File: src/rtl/cpu_pkg.sv
// Shared CPU definitions: datapath width, instruction size and
// the instruction-fetch state encoding.
package cpu_pkg;

  localparam int XLEN       = 32;
  localparam int INSN_BYTES = 4;

  typedef enum logic [1:0] {
    FS_IDLE = 2'd0,
    FS_REQ  = 2'd1,
    FS_WAIT = 2'd2,
    FS_HOLD = 2'd3
  } fetch_state_e;

  // Clear the byte-offset bits so a target is instruction aligned.
  function automatic logic [XLEN-1:0] word_align(
    input logic [XLEN-1:0] a
  );
    return a & ~XLEN'(INSN_BYTES - 1);
  endfunction

endpackage

File: src/rtl/fetch_unit.sv
// Instruction fetch: one outstanding memory request, one buffered
// instruction handed to the decoder over a valid/ready pair.
//
// Ports:
//   clk, reset          clock, async active-high reset
//   redirect_valid/pc   taken branch/jump target (highest priority)
//   imem_req/addr       request to instruction memory (word aligned)
//   imem_gnt            memory accepted the request
//   imem_rvalid/rdata   read response
//   inst_valid/ready    handshake to the decoder
//   inst_out/pc/next_pc buffered instruction, its pc and pc + 4
module fetch_unit
  import cpu_pkg::*;
#(
  parameter logic [XLEN-1:0] RESET_PC = 32'h0000_0000
) (
  input  logic            clk,
  input  logic            reset,
  input  logic            redirect_valid,
  input  logic [XLEN-1:0] redirect_pc,
  output logic            imem_req,
  output logic [XLEN-1:0] imem_addr,
  input  logic            imem_gnt,
  input  logic            imem_rvalid,
  input  logic [XLEN-1:0] imem_rdata,
  output logic            inst_valid,
  input  logic            inst_ready,
  output logic [XLEN-1:0] inst_out,
  output logic [XLEN-1:0] inst_pc,
  output logic [XLEN-1:0] inst_next_pc
);

  fetch_state_e    state_q, state_d;
  logic [XLEN-1:0] pc_q, pc_d;
  logic            drop_q, drop_d;
  logic            capture;
  logic [XLEN-1:0] inst_q, ipc_q, npc_q;

  always_comb begin
    state_d = state_q;
    pc_d    = pc_q;
    drop_d  = drop_q;
    capture = 1'b0;
    unique case (state_q)
      FS_IDLE: state_d = FS_REQ;
      FS_REQ: begin
        if (imem_gnt) begin
          state_d = FS_WAIT;
          // Granted fetch is for the old pc; its data must be thrown away.
          drop_d  = redirect_valid;
        end
      end
      FS_WAIT: begin
        if (redirect_valid) begin
          drop_d = 1'b1;
        end else if (imem_rvalid) begin
          drop_d = 1'b0;
          if (drop_q) begin
            state_d = FS_REQ;
          end else begin
            capture = 1'b1;
            state_d = FS_HOLD;
          end
        end
      end
      FS_HOLD: begin
        if (redirect_valid) begin
          state_d = FS_REQ;
        end else if (inst_ready) begin
          state_d = FS_REQ;
          pc_d    = pc_q + XLEN'(INSN_BYTES);
        end
      end
      default: state_d = FS_IDLE;
    endcase
    if (redirect_valid) begin
      pc_d = word_align(redirect_pc);
    end
  end

  always_ff @(posedge clk or posedge reset) begin
    if (reset) begin
      state_q <= FS_IDLE;
      pc_q    <= RESET_PC;
      drop_q  <= 1'b0;
    end else begin
      state_q <= state_d;
      pc_q    <= pc_d;
      drop_q  <= drop_d;
    end
  end

  // next_pc is registered so that it, too, reads zero in reset.
  always_ff @(posedge clk or posedge reset) begin
    if (reset) begin
      inst_q <= '0;
      ipc_q  <= '0;
      npc_q  <= '0;
    end else if (capture) begin
      inst_q <= imem_rdata;
      ipc_q  <= pc_q;
      npc_q  <= pc_q + XLEN'(INSN_BYTES);
    end
  end

  assign imem_req     = (state_q == FS_REQ);
  assign imem_addr    = pc_q;
  assign inst_valid   = (state_q == FS_HOLD);
  assign inst_out     = inst_q;
  assign inst_pc      = ipc_q;
  assign inst_next_pc = npc_q;

endmodule

File: config.mk
export PLATFORM = ihp-sg13g2
export DESIGN_NAME = fetch_unit
export DESIGN_NICKNAME = d
export VERILOG_FILES = /design/src/rtl/cpu_pkg.sv /design/src/rtl/fetch_unit.sv
export SDC_FILE = /design/constraint.sdc
export NUM_CORES = 1
export LEC_CHECK = 0
export BUFFER_PORTS_ARGS = -buffer_cell sg13g2_buf_1
export CAP_MARGIN = 10
export CELL_PAD_IN_SITES_DETAIL_PLACEMENT = 1
export CELL_PAD_IN_SITES_GLOBAL_PLACEMENT = 1
export CORE_MARGIN = 20
export CORE_UTILIZATION = 40
export CTS_BUF_LIST = sg13g2_buf_2 sg13g2_buf_4 sg13g2_buf_8
export CTS_CLUSTER_SIZE = 6
export DETAILED_ROUTE_END_ITERATION = 12
export PLACE_DENSITY = 0.8
export SLEW_MARGIN = 20
export SYNTH_ARGS = -nofsm -noshare
export SYNTH_HDL_FRONTEND = slang
export SYNTH_SLANG_ARGS = --single-unit
File: constraint.sdc
create_clock -name clk -period 3.3 [get_ports clk]
set_input_delay 0.165 -clock clk [delete_from_list [all_inputs] [get_ports clk]]
set_output_delay 0.165 -clock clk [all_outputs]
set_load 0.03 [all_outputs]
==> results of run 1 <==
[power by group]
part           switching [W]  internal, W
clock               0.000509      0.00109
combinational       0.000998     0.000495
sequential          0.000228      0.00286
[path summary, 6_finish.rpt]
| path | start | end | slack, ns | depth (start not counted) |
|---|---|---|---|---|
| setup / recovery | imem_addr[3]$_DFFE_PP0P_ | imem_addr[16]$_DFFE_PP0P_ | 1.30 | 6 |
| hold / removal | redirect_pc[24] | imem_addr[24]$_DFFE_PP0P_ | 0.03 | 3 |
| setup reg to reg | imem_addr[3]$_DFFE_PP0P_ | imem_addr[16]$_DFFE_PP0P_ | 1.30 | 6 |
| hold reg to reg | inst_next_pc[22]$_DFFE_PP0P_ | inst_next_pc[22]$_DFFE_PP0P_ | 0.30 | 2 |
| max in group asynchronous | reset | inst_pc[15]$_DFFE_PP0P_ | 2.13 | 6 |
| min in group asynchronous | reset | inst_out[21]$_DFFE_PP0P_ | 0.18 | 2 |
[placed cells by master (no fill, tap or decap)]
master           n
nand2_1         44
inv_1           10
nor4_2           1
mux2_1          64
nor2_1          43
a22oi_1          1
buf_1          253
a21oi_1         32
nand3_1         25
nand4_1         16
tielo            6
nor3_2           1
and2_1           4
dlygate4sd3_1    7
xnor2_1         18
xor2_1          41
nand2b_1         1
nor2b_1          5
dfrbpq_1       125
o21ai_1         33
nor2_2           1
nor4_1           2
buf_2            1
or2_1            1
and3_1           2
nor3_1           4
buf_8           49
[cell type report]
type | instances | area, sq um | area share (%)
clock buffers | 49 | 1160 | 8.74
inverters | 7 | 38.1 | 0.288
tie cells | 6 | 43.5 | 0.329
flip-flops and latches | 125 | 6120 | 46.3
clock inverters | 3 | 16.3 | 0.124
multi-input cells | 339 | 3880 | 29.4
repair buffers | 261 | 1960 | 14.8
[worst min-delay path, stage by stage]
cell     delay [ns]
buf_1          0.05
nand2_1        0.04
o21ai_1        0.04
[layer usage]
metal	routed length, um	global-route usage, %	part of all wire (%)
Metal2	14900	22.1	57
Metal3	10900	12.7	42
Metal4	250	0	0.96
Metal5	0	0	0
[metrics by stage]
stage	hold slack (ns)	cells	setup WS (ns)	utilization (%)
2_1_floorplan	0.261	529	0.788	-
3_3_place_gp	0.290	731	1.36	46.2
3_5_place_dp	0.295	731	1.24	46.2
4_1_cts	0.00668	783	1.18	50.7
5_1_grt	-0.000331	790	1.02	51.2
6_report	0.0293	790	1.30	51.2
[sequential cells by signal, indices dropped and copies added (netlist names)]
name          flops
inst_out         32
imem_addr        30
inst_next_pc     30
inst_pc          30
state_q           2
drop_q            1
[cells by family after synthesis]
family	count (synthesis)
AND/OR/NAND/NOR	150
flip-flops	125
AO/OA/AOI/OAI	66
multiplexers	64
XOR/XNOR	59
buffers and inverters	59
other	1
==> results.json, run 1 <==
{
  "status": "complete, but fails checks",
  "pin_count": 200,
  "layout-drive-gt1-share_pct": 6.71,
  "finalSetupTns_ns": 0,
  "synth_top_area_share_pct": 57.6,
  "crit_chain": "nand3_1, nor3_1, buf_1, nand4_1, xor2_1, o21ai_1",
  "core_area_sq_um": 25800,
  "fin_crit_sh_pct": 60.5,
  "via_per_inst": 5.93,
  "cp-end-kind": "flip-flop",
  "h-tree-depth": 5,
  "synth_area_leaders": "dfrbpq_1 58%, mux2_1 11%, xor2_1 5.6%",
  "synth_comb_area_leader": "simple AND/OR/NAND/NOR gates",
  "cp.required_ns": 3.47,
  "yosys.area.top_type": "dfrbpq_1",
  "n_antenna_cell": 0,
  "grt.total_usage_pct": 8.42,
  "grt_max_degree": 17,
  "final_area_sq_um": 13200,
  "vias": 4682,
  "finalSetupViolations": 0,
  "syn_inst": 524,
  "start_util_pct": 41.1,
  "worstMarginPinSlew_ns": 0.547,
  "root_buffer": "buf_8",
  "cpPeakStageDelay_ns": 0.54,
  "yosysSeqAreaShare_pct": 57.6,
  "cts_sinks": 125,
  "dr.pass1.iters": 4,
  "gp_congestion": 0.563,
  "hp-class": "in2reg",
  "drtIter0Drc": 190,
  "rsz0062_at_grt": "no",
  "grt_pass1_wl_mm": 39.3,
  "arrival_ns": 2.16,
  "path_delay_family": "simple AND/OR/NAND/NOR gates",
  "antenna_found_initial": 0,
  "wl_per_cell_um": 32.9,
  "portBuffers": 191,
  "synth.most_common_cell": "dfrbpq_1",
  "cts_setup_buffers": 0,
  "grt_pass1_vias": 5150,
  "min_period_ns": 2.00,
  "clk_latency_ns": 0.31,
  "taps": 0,
  "cts_tree": "done",
  "yosysWarnings": 1,
  "slew_violations": 0,
  "synthSimpleGateAreaFrac_pct": 11.9,
  "die_w_um": 203,
  "synth-seq-cells": 125,
  "muxShareOfSynthArea_pct": 10.9,
  "ys_top_cells_by_count": "125 x dfrbpq_1, 64 x mux2_1, 44 x nand2_1, 43 x nor2_1, 41 x xor2_1",
  "powerDensity_nw_per_um2": 468,
  "die_h_um": 203,
  "clockBufferDepth": 3,
  "peakVddDrop_mv": 5.34,
  "crit_buf_inv": 1,
  "synth_area_per_cell_sq_um": 20.3,
  "synthDistinctLibCells": 27,
  "area_growth_pct": 24.4,
  "crit_fanout": 7,
  "cts_made_buffers": 49,
  "hpwl_mm": 20.5,
  "fp.dieArea_sq_um": 41200,
  "critical_path_class": "reg2reg",
  "hold_buffers": 0,
  "violations": "fanout limit",
  "fin_skew_ns": 0.0145,
  "critPathSlowestCell": "nor3_1",
  "startpoint_type": "flip-flop",
  "antenna_left": 0,
  "power_leakage_nw": 798,
  "ctsResizeCount": 0,
  "drv_cap": 0,
  "synth-xor-area-share_pct": 8.06,
  "clkSlewWorstSetupHoldPaths_ns": 0.02,
  "drc": 0,
  "synth_flop_cell": "dfrbpq_1",
  "placedInstanceArea_sq_um": 11900,
  "drv_fanout": 1,
  "hold_viol_final": 0,
  "overflow": 0,
  "totalPowerFinal_w": 0.00618,
  "fillers": 1700,
  "final_nets": 859,
  "synth_compound_area_share_pct": 5.65,
  "synth.cell_area_sq_um": 10600,
  "wirelength_mm": 26.0,
  "rows": 42,
  "max_freq_mhz": 500,
  "slew-limit-headroom_pct": 78.2
}
(Power assumes the default switching activity.)
==> run 2: changes to the inputs <==
--- a/config.mk
+++ b/config.mk
@@ -10,7 +10,7 @@
 export CELL_PAD_IN_SITES_DETAIL_PLACEMENT = 1
 export CELL_PAD_IN_SITES_GLOBAL_PLACEMENT = 1
 export CORE_MARGIN = 20
-export CORE_UTILIZATION = 40
+export CORE_UTILIZATION = 38
 export CTS_BUF_LIST = sg13g2_buf_2 sg13g2_buf_4 sg13g2_buf_8
 export CTS_CLUSTER_SIZE = 6
 export DETAILED_ROUTE_END_ITERATION = 12
==> constraint.sdc (replaced) <==
create_clock -name clk -period 1.7 [get_ports clk]
set_input_delay 0.085 -clock clk [delete_from_list [all_inputs] [get_ports clk]]
set_output_delay 0.085 -clock clk [all_outputs]
set_load 0.03 [all_outputs]
==> results.json, run 2 (synthesis gave the netlist of run 1 again) <==
{
  "status": "complete, but fails checks",
  "violations": "fanout limit",
  "r2r_end": "imem_addr[26]$_DFFE_PP0P_",
  "overflow": 0,
  "slew_violations": 0,
  "clkSlewWorstSetupHoldPaths_ns": 0.02,
  "antenna_left": 0,
  "rows": 43,
  "grt_max_degree": 17,
  "path_delay_family": "simple AND/OR/NAND/NOR gates",
  "finalSetupViolations": 0,
  "ctsResizeCount": 0,
  "final_nets": 939,
  "p_int_w": 0.00871,
  "core_area_sq_um": 27200,
  "grt_pass1_vias": 5500,
  "worstSetupStartpoint": "imem_addr[8]$_DFFE_PP0P_",
  "dr.pass1.iters": 4,
  "fillers": 1765,
  "fin_skew_ns": 0.0121,
  "p_sw_share_pct": 28.4,
  "rsz0062_at_grt": "no",
  "area_growth_pct": 35.3,
  "cp.required_ns": 1.87,
  "via_per_inst": 5.87,
  "dr.max_layer_used": "Metal4",
  "totalPowerFinal_w": 0.0122,
  "pin_count": 200,
  "ff2ff_path_depth": 6,
  "rrSetupSlack_ns": 0.16,
  "cts_sinks": 125,
  "hold_viol_final": 0,
  "antenna_found_initial": 0,
  "grt_pass1_wl_mm": 42.3,
  "wl_metal3_mm": 11.7,
  "start_util_pct": 39.1,
  "critPathSlowestCell": "nor4_2",
  "max_freq_mhz": 650,
  "cts_made_buffers": 49,
  "wirelength_mm": 28.3,
  "finalSetupTns_ns": 0,
  "dr_wl_metal4_um": 640,
  "hpwl_mm": 20.7,
  "p_sw_w": 0.00346,
  "slew-limit-headroom_pct": 85.8,
  "clockBufferDepth": 3,
  "power_leakage_nw": 820,
  "power_frac_clock_pct": 25.7,
  "startpoint_type": "flip-flop",
  "place_inst": 755,
  "worstMarginPinSlew_ns": 0.355,
  "utilization_pct": 52.9,
  "gp_congestion": 0.545,
  "multi_input_area_sq_um": 3880,
  "hp-class": "in2reg",
  "drv_cap": 0,
  "drv_fanout": 1,
  "cp_common_cell": "nand4_1",
  "clk_latency_ns": 0.31,
  "h-tree-depth": 5,
  "layout_commonest_cell": "buf_1",
  "drtIter0Drc": 156,
  "fp.dieArea_sq_um": 42900,
  "grt.total_usage_pct": 8.81,
  "arrival_ns": 1.70,
  "cts_setup_buffers": 0,
  "n_antenna_cell": 0,
  "wl_metal2_mm": 16.0,
  "vias": 5110,
  "wl_per_cell_um": 32.6,
  "stdcell_count": 870,
  "min_period_ns": 1.54,
  "taps": 0,
  "portBuffers": 191,
  "cpPeakStageDelay_ns": 0.34,
  "worst-path-stages": 6,
  "drc": 0,
  "crit_end": "imem_addr[26]$_DFFE_PP0P_",
  "cts_tree": "done",
  "hold_path_depth": 3,
  "comb_power_share_pct": 25.0,
  "die_h_um": 207,
  "cp-end-kind": "flip-flop",
  "reg2reg_from": "imem_addr[8]$_DFFE_PP0P_",
  "peakVddDrop_mv": 11.0,
  "die_w_um": 207,
  "final_cell_mix": "265 x buf_1, 125 x dfrbpq_1, 64 x mux2_1, 63 x dlygate4sd3_1, 51 x buf_8",
  "fin_crit_sh_pct": 90.5,
  "layout-drive-gt1-share_pct": 7.59,
  "powerDensity_nw_per_um2": 847,
  "root_buffer": "buf_8",
  "crit_fanout": 7,
  "critical_path_class": "reg2reg",
  "seq_power_share_pct": 49.4,
  "crit_buf_inv": 1,
  "crit_chain": "nand4_1, buf_1, nor4_2, nand4_1, xor2_1, o21ai_1",
  "largest_reg_flops": 32,
  "seq_area_sq_um": 6120
}
run 2: stage by stage:
step | worst slack (ns) | hold WS (ns) | area [sq um]
2_1_floorplan | 0.311 | 0.181 | 10700
3_3_place_gp | 0.209 | 0.248 | 12200
3_5_place_dp | 0.175 | 0.251 | 12200
4_1_cts | 0.148 | 0.00337 | 14400
5_1_grt | 0.00756 | 0.0157 | 14400
6_report | 0.161 | 0.0207 | 14400
run 2: tightest hold or removal path, cell delays in order:
cell and delay, ns:
buf_1 0.11, nand2_1 0.06, o21ai_1 0.04
run 2: final cells by class:
class	count	area share, %
Clock inverter	3	0.114
Multi-Input combinational cell	339	27.0
Timing Repair Buffer	341	21.6
Tie cell	6	0.303
Sequential cell	125	42.6
Inverter	7	0.278
Clock buffer	49	8.04
run 2: how the worst min path moves through the flow:
stage / to / slack, ns / start
floorplan: imem_addr[30]$_DFFE_PP0P_ / 0.18 / redirect_pc[30]
global placement: imem_addr[13]$_DFFE_PP0P_ / 0.25 / redirect_pc[13]
finish: imem_addr[21]$_DFFE_PP0P_ / 0.02 / redirect_valid
detailed placement: imem_addr[30]$_DFFE_PP0P_ / 0.25 / redirect_pc[30]
global route: imem_addr[20]$_DFFE_PP0P_ / 0.02 / redirect_valid
CTS: imem_addr[21]$_DFFE_PP0P_ / 0.003 / redirect_valid
run 2: power by group through the flow:
stage | clock network, W | logic [W] | registers [W]
CTS | 0.00313 | 0.00306 | 0.00600
detailed placement | 0 | 0.00296 | 0.00602
finish | 0.00313 | 0.00304 | 0.00601
global placement | 0 | 0.00290 | 0.00594
floorplan | 0 | 0.000939 | 0.00696
global route | 0.00331 | 0.00328 | 0.00611
run 2: repair_timing:
action / in CTS / in global routing
setup endpoints to repair: 0 / 0
hold endpoints to repair: 62 / 0
hold buffers: 63 / 0
run 2: metal layers:
metal	GRT usage, %	vias to the layer above
Metal1	-	2550
Metal4	0.303	0
Metal5	0	-
Metal2	23.4	2474
Metal3	12.8	86
==> run 3: changes to the inputs <==
--- a/config.mk
+++ b/config.mk
@@ -10,11 +10,11 @@
 export CELL_PAD_IN_SITES_DETAIL_PLACEMENT = 1
 export CELL_PAD_IN_SITES_GLOBAL_PLACEMENT = 1
 export CORE_MARGIN = 20
-export CORE_UTILIZATION = 38
+export CORE_UTILIZATION = 30
 export CTS_BUF_LIST = sg13g2_buf_2 sg13g2_buf_4 sg13g2_buf_8
 export CTS_CLUSTER_SIZE = 6
 export DETAILED_ROUTE_END_ITERATION = 12
-export PLACE_DENSITY = 0.8
+export PLACE_DENSITY = 0.65
 export SLEW_MARGIN = 20
 export SYNTH_ARGS = -nofsm -noshare
 export SYNTH_HDL_FRONTEND = slang
==> results.json, run 3 (synthesis gave the netlist of run 1 again) <==
{
  "status": "complete, but fails checks",
  "violations": "fanout limit",
  "layout_commonest_cell": "buf_1",
  "grt_pass1_wl_mm": 41.4,
  "wl_per_cell_um": 31.7,
  "p_sw_share_pct": 28.1,
  "critical_path_class": "reg2reg",
  "cp.required_ns": 1.87,
  "via_per_inst": 5.64,
  "finalSetupViolations": 0,
  "vias": 4890,
  "fillers": 2332,
  "arrival_ns": 1.68,
  "drtIter0Drc": 218,
  "rsz0062_at_grt": "no",
  "clockBufferDepth": 3,
  "max_freq_mhz": 663,
  "start_util_pct": 30.6,
  "die_h_um": 228,
  "grt_max_degree": 17,
  "pin_count": 200,
  "cts_setup_buffers": 0,
  "comb_power_share_pct": 24.7,
  "cp-end-kind": "flip-flop",
  "power_leakage_nw": 1310,
  "powerDensity_nw_per_um2": 846,
  "drc": 0,
  "antenna_left": 0,
  "multi_input_area_sq_um": 3880,
  "power_frac_clock_pct": 25.8,
  "grt_pass1_vias": 5483,
  "portBuffers": 191,
  "largest_reg_flops": 32,
  "fp.dieArea_sq_um": 52100,
  "setup_slack_ns": 0.192,
  "cts_tree": "done",
  "fin_skew_ns": 0.00954,
  "hold_viol_final": 0,
  "root_buffer": "buf_8",
  "cts_sinks": 125,
  "crit_fanout": 8,
  "min_period_ns": 1.51,
  "seq_area_sq_um": 6120,
  "taps": 0,
  "layout-drive-gt1-share_pct": 7.73,
  "worstMarginPinSlew_ns": 0.394,
  "core_area_sq_um": 34800,
  "dr.pass1.iters": 4,
  "seq_power_share_pct": 49.4,
  "finalSetupTns_ns": 0,
  "final_nets": 936,
  "p_int_w": 0.00871,
  "cts_made_buffers": 49,
  "fin_crit_sh_pct": 88.7,
  "slew_violations": 0,
  "area_growth_pct": 34.7,
  "overflow": 0,
  "hp-class": "in2reg",
  "antenna_found_initial": 0,
  "grt.total_usage_pct": 7.06,
  "hpwl_mm": 21.0,
  "drv_fanout": 1,
  "clkSlewWorstSetupHoldPaths_ns": 0.03,
  "rows": 49,
  "slew-limit-headroom_pct": 84.3,
  "pre_cts_slack_ns": 0.126,
  "wirelength_mm": 27.5,
  "final_cell_mix": "262 x buf_1, 125 x dfrbpq_1, 64 x mux2_1, 62 x dlygate4sd3_1, 49 x buf_8",
  "p_sw_w": 0.00340,
  "die_w_um": 228,
  "h-tree-depth": 5,
  "peakVddDrop_mv": 15.1,
  "clk_latency_ns": 0.30,
  "startpoint_type": "flip-flop",
  "gp_congestion": 0.538,
  "drv_cap": 0,
  "n_antenna_cell": 0
}
## run 3: timing repair
item / 4_1_cts / 5_1_grt
gates resized for setup: 0 / 1
hold buffers: 62 / 0
endpoints found under the hold margin: 62 / 0
setup endpoints to repair: 0 / 3
## run 3: path summary, 6_finish.rpt
| check | from | slack (ns) | to | depth (start not counted) |
|---|---|---|---|---|
| setup / recovery | imem_addr[7]$_DFFE_PP0P_ | 0.19 | imem_addr[18]$_DFFE_PP0P_ | 7 |
| hold / removal | imem_rvalid | 0.05 | state_q[0]$_DFFE_PP0P_ | 3 |
| setup reg to reg | imem_addr[7]$_DFFE_PP0P_ | 0.19 | imem_addr[18]$_DFFE_PP0P_ | 7 |
| hold reg to reg | inst_next_pc[22]$_DFFE_PP0P_ | 0.30 | inst_next_pc[22]$_DFFE_PP0P_ | 2 |
| max in group asynchronous | reset | 1.07 | inst_next_pc[16]$_DFFE_PP0P_ | 4 |
| min in group asynchronous | reset | 0.16 | inst_out[27]$_DFFE_PP0P_ | 3 |
## run 3: power groups by stage
stage | registers [W] | clock network (W) | logic [W]
after floorplan | 0.00696 | 0 | 0.000939
after global placement | 0.00597 | 0 | 0.00290
after detailed placement | 0.00601 | 0 | 0.00295
after CTS | 0.00600 | 0.00317 | 0.00305
after global routing | 0.00610 | 0.00331 | 0.00325
final | 0.00598 | 0.00313 | 0.00300
## run 3: critical path, cell delays in order, from the launching register on
cell      delay (ns)
dfrbpq_1        0.26
nand4_1         0.17
buf_1           0.17
nor2_2          0.17
buf_1           0.21
nand4_1         0.18
xor2_1          0.13
o21ai_1         0.09
## run 3: through the flow
stage	utilization [%]	power (W)	hold slack, ns	std cells	cell area [sq um]
2_1_floorplan	-	0.00790	0.181	529	10700
3_3_place_gp	34.9	0.00887	0.249	753	12100
3_5_place_dp	34.9	0.00897	0.250	753	12100
4_1_cts	41.2	0.0122	0.0217	867	14300
5_1_grt	41.2	0.0127	0.0525	867	14300
6_report	41.2	0.0121	0.0458	867	14300
## run 3: layout make-up
type | instances | share of cell area, %
clock buffer | 49 | 8.08
clock inverter | 3 | 0.114
inverter | 7 | 0.279
multi-input combinational | 339 | 27.1
sequential | 125 | 42.8
tie | 6 | 0.304
timing repair buffer | 338 | 21.3
## run 3: routing by layer
metal / wire length (um) / track usage, % / share of wire [%]
Metal2: 15000 / 17.5 / 54
Metal3: 12400 / 11.3 / 45
Metal4: 167 / 0.0594 / 0.61
Metal5: 0 / 0 / 0
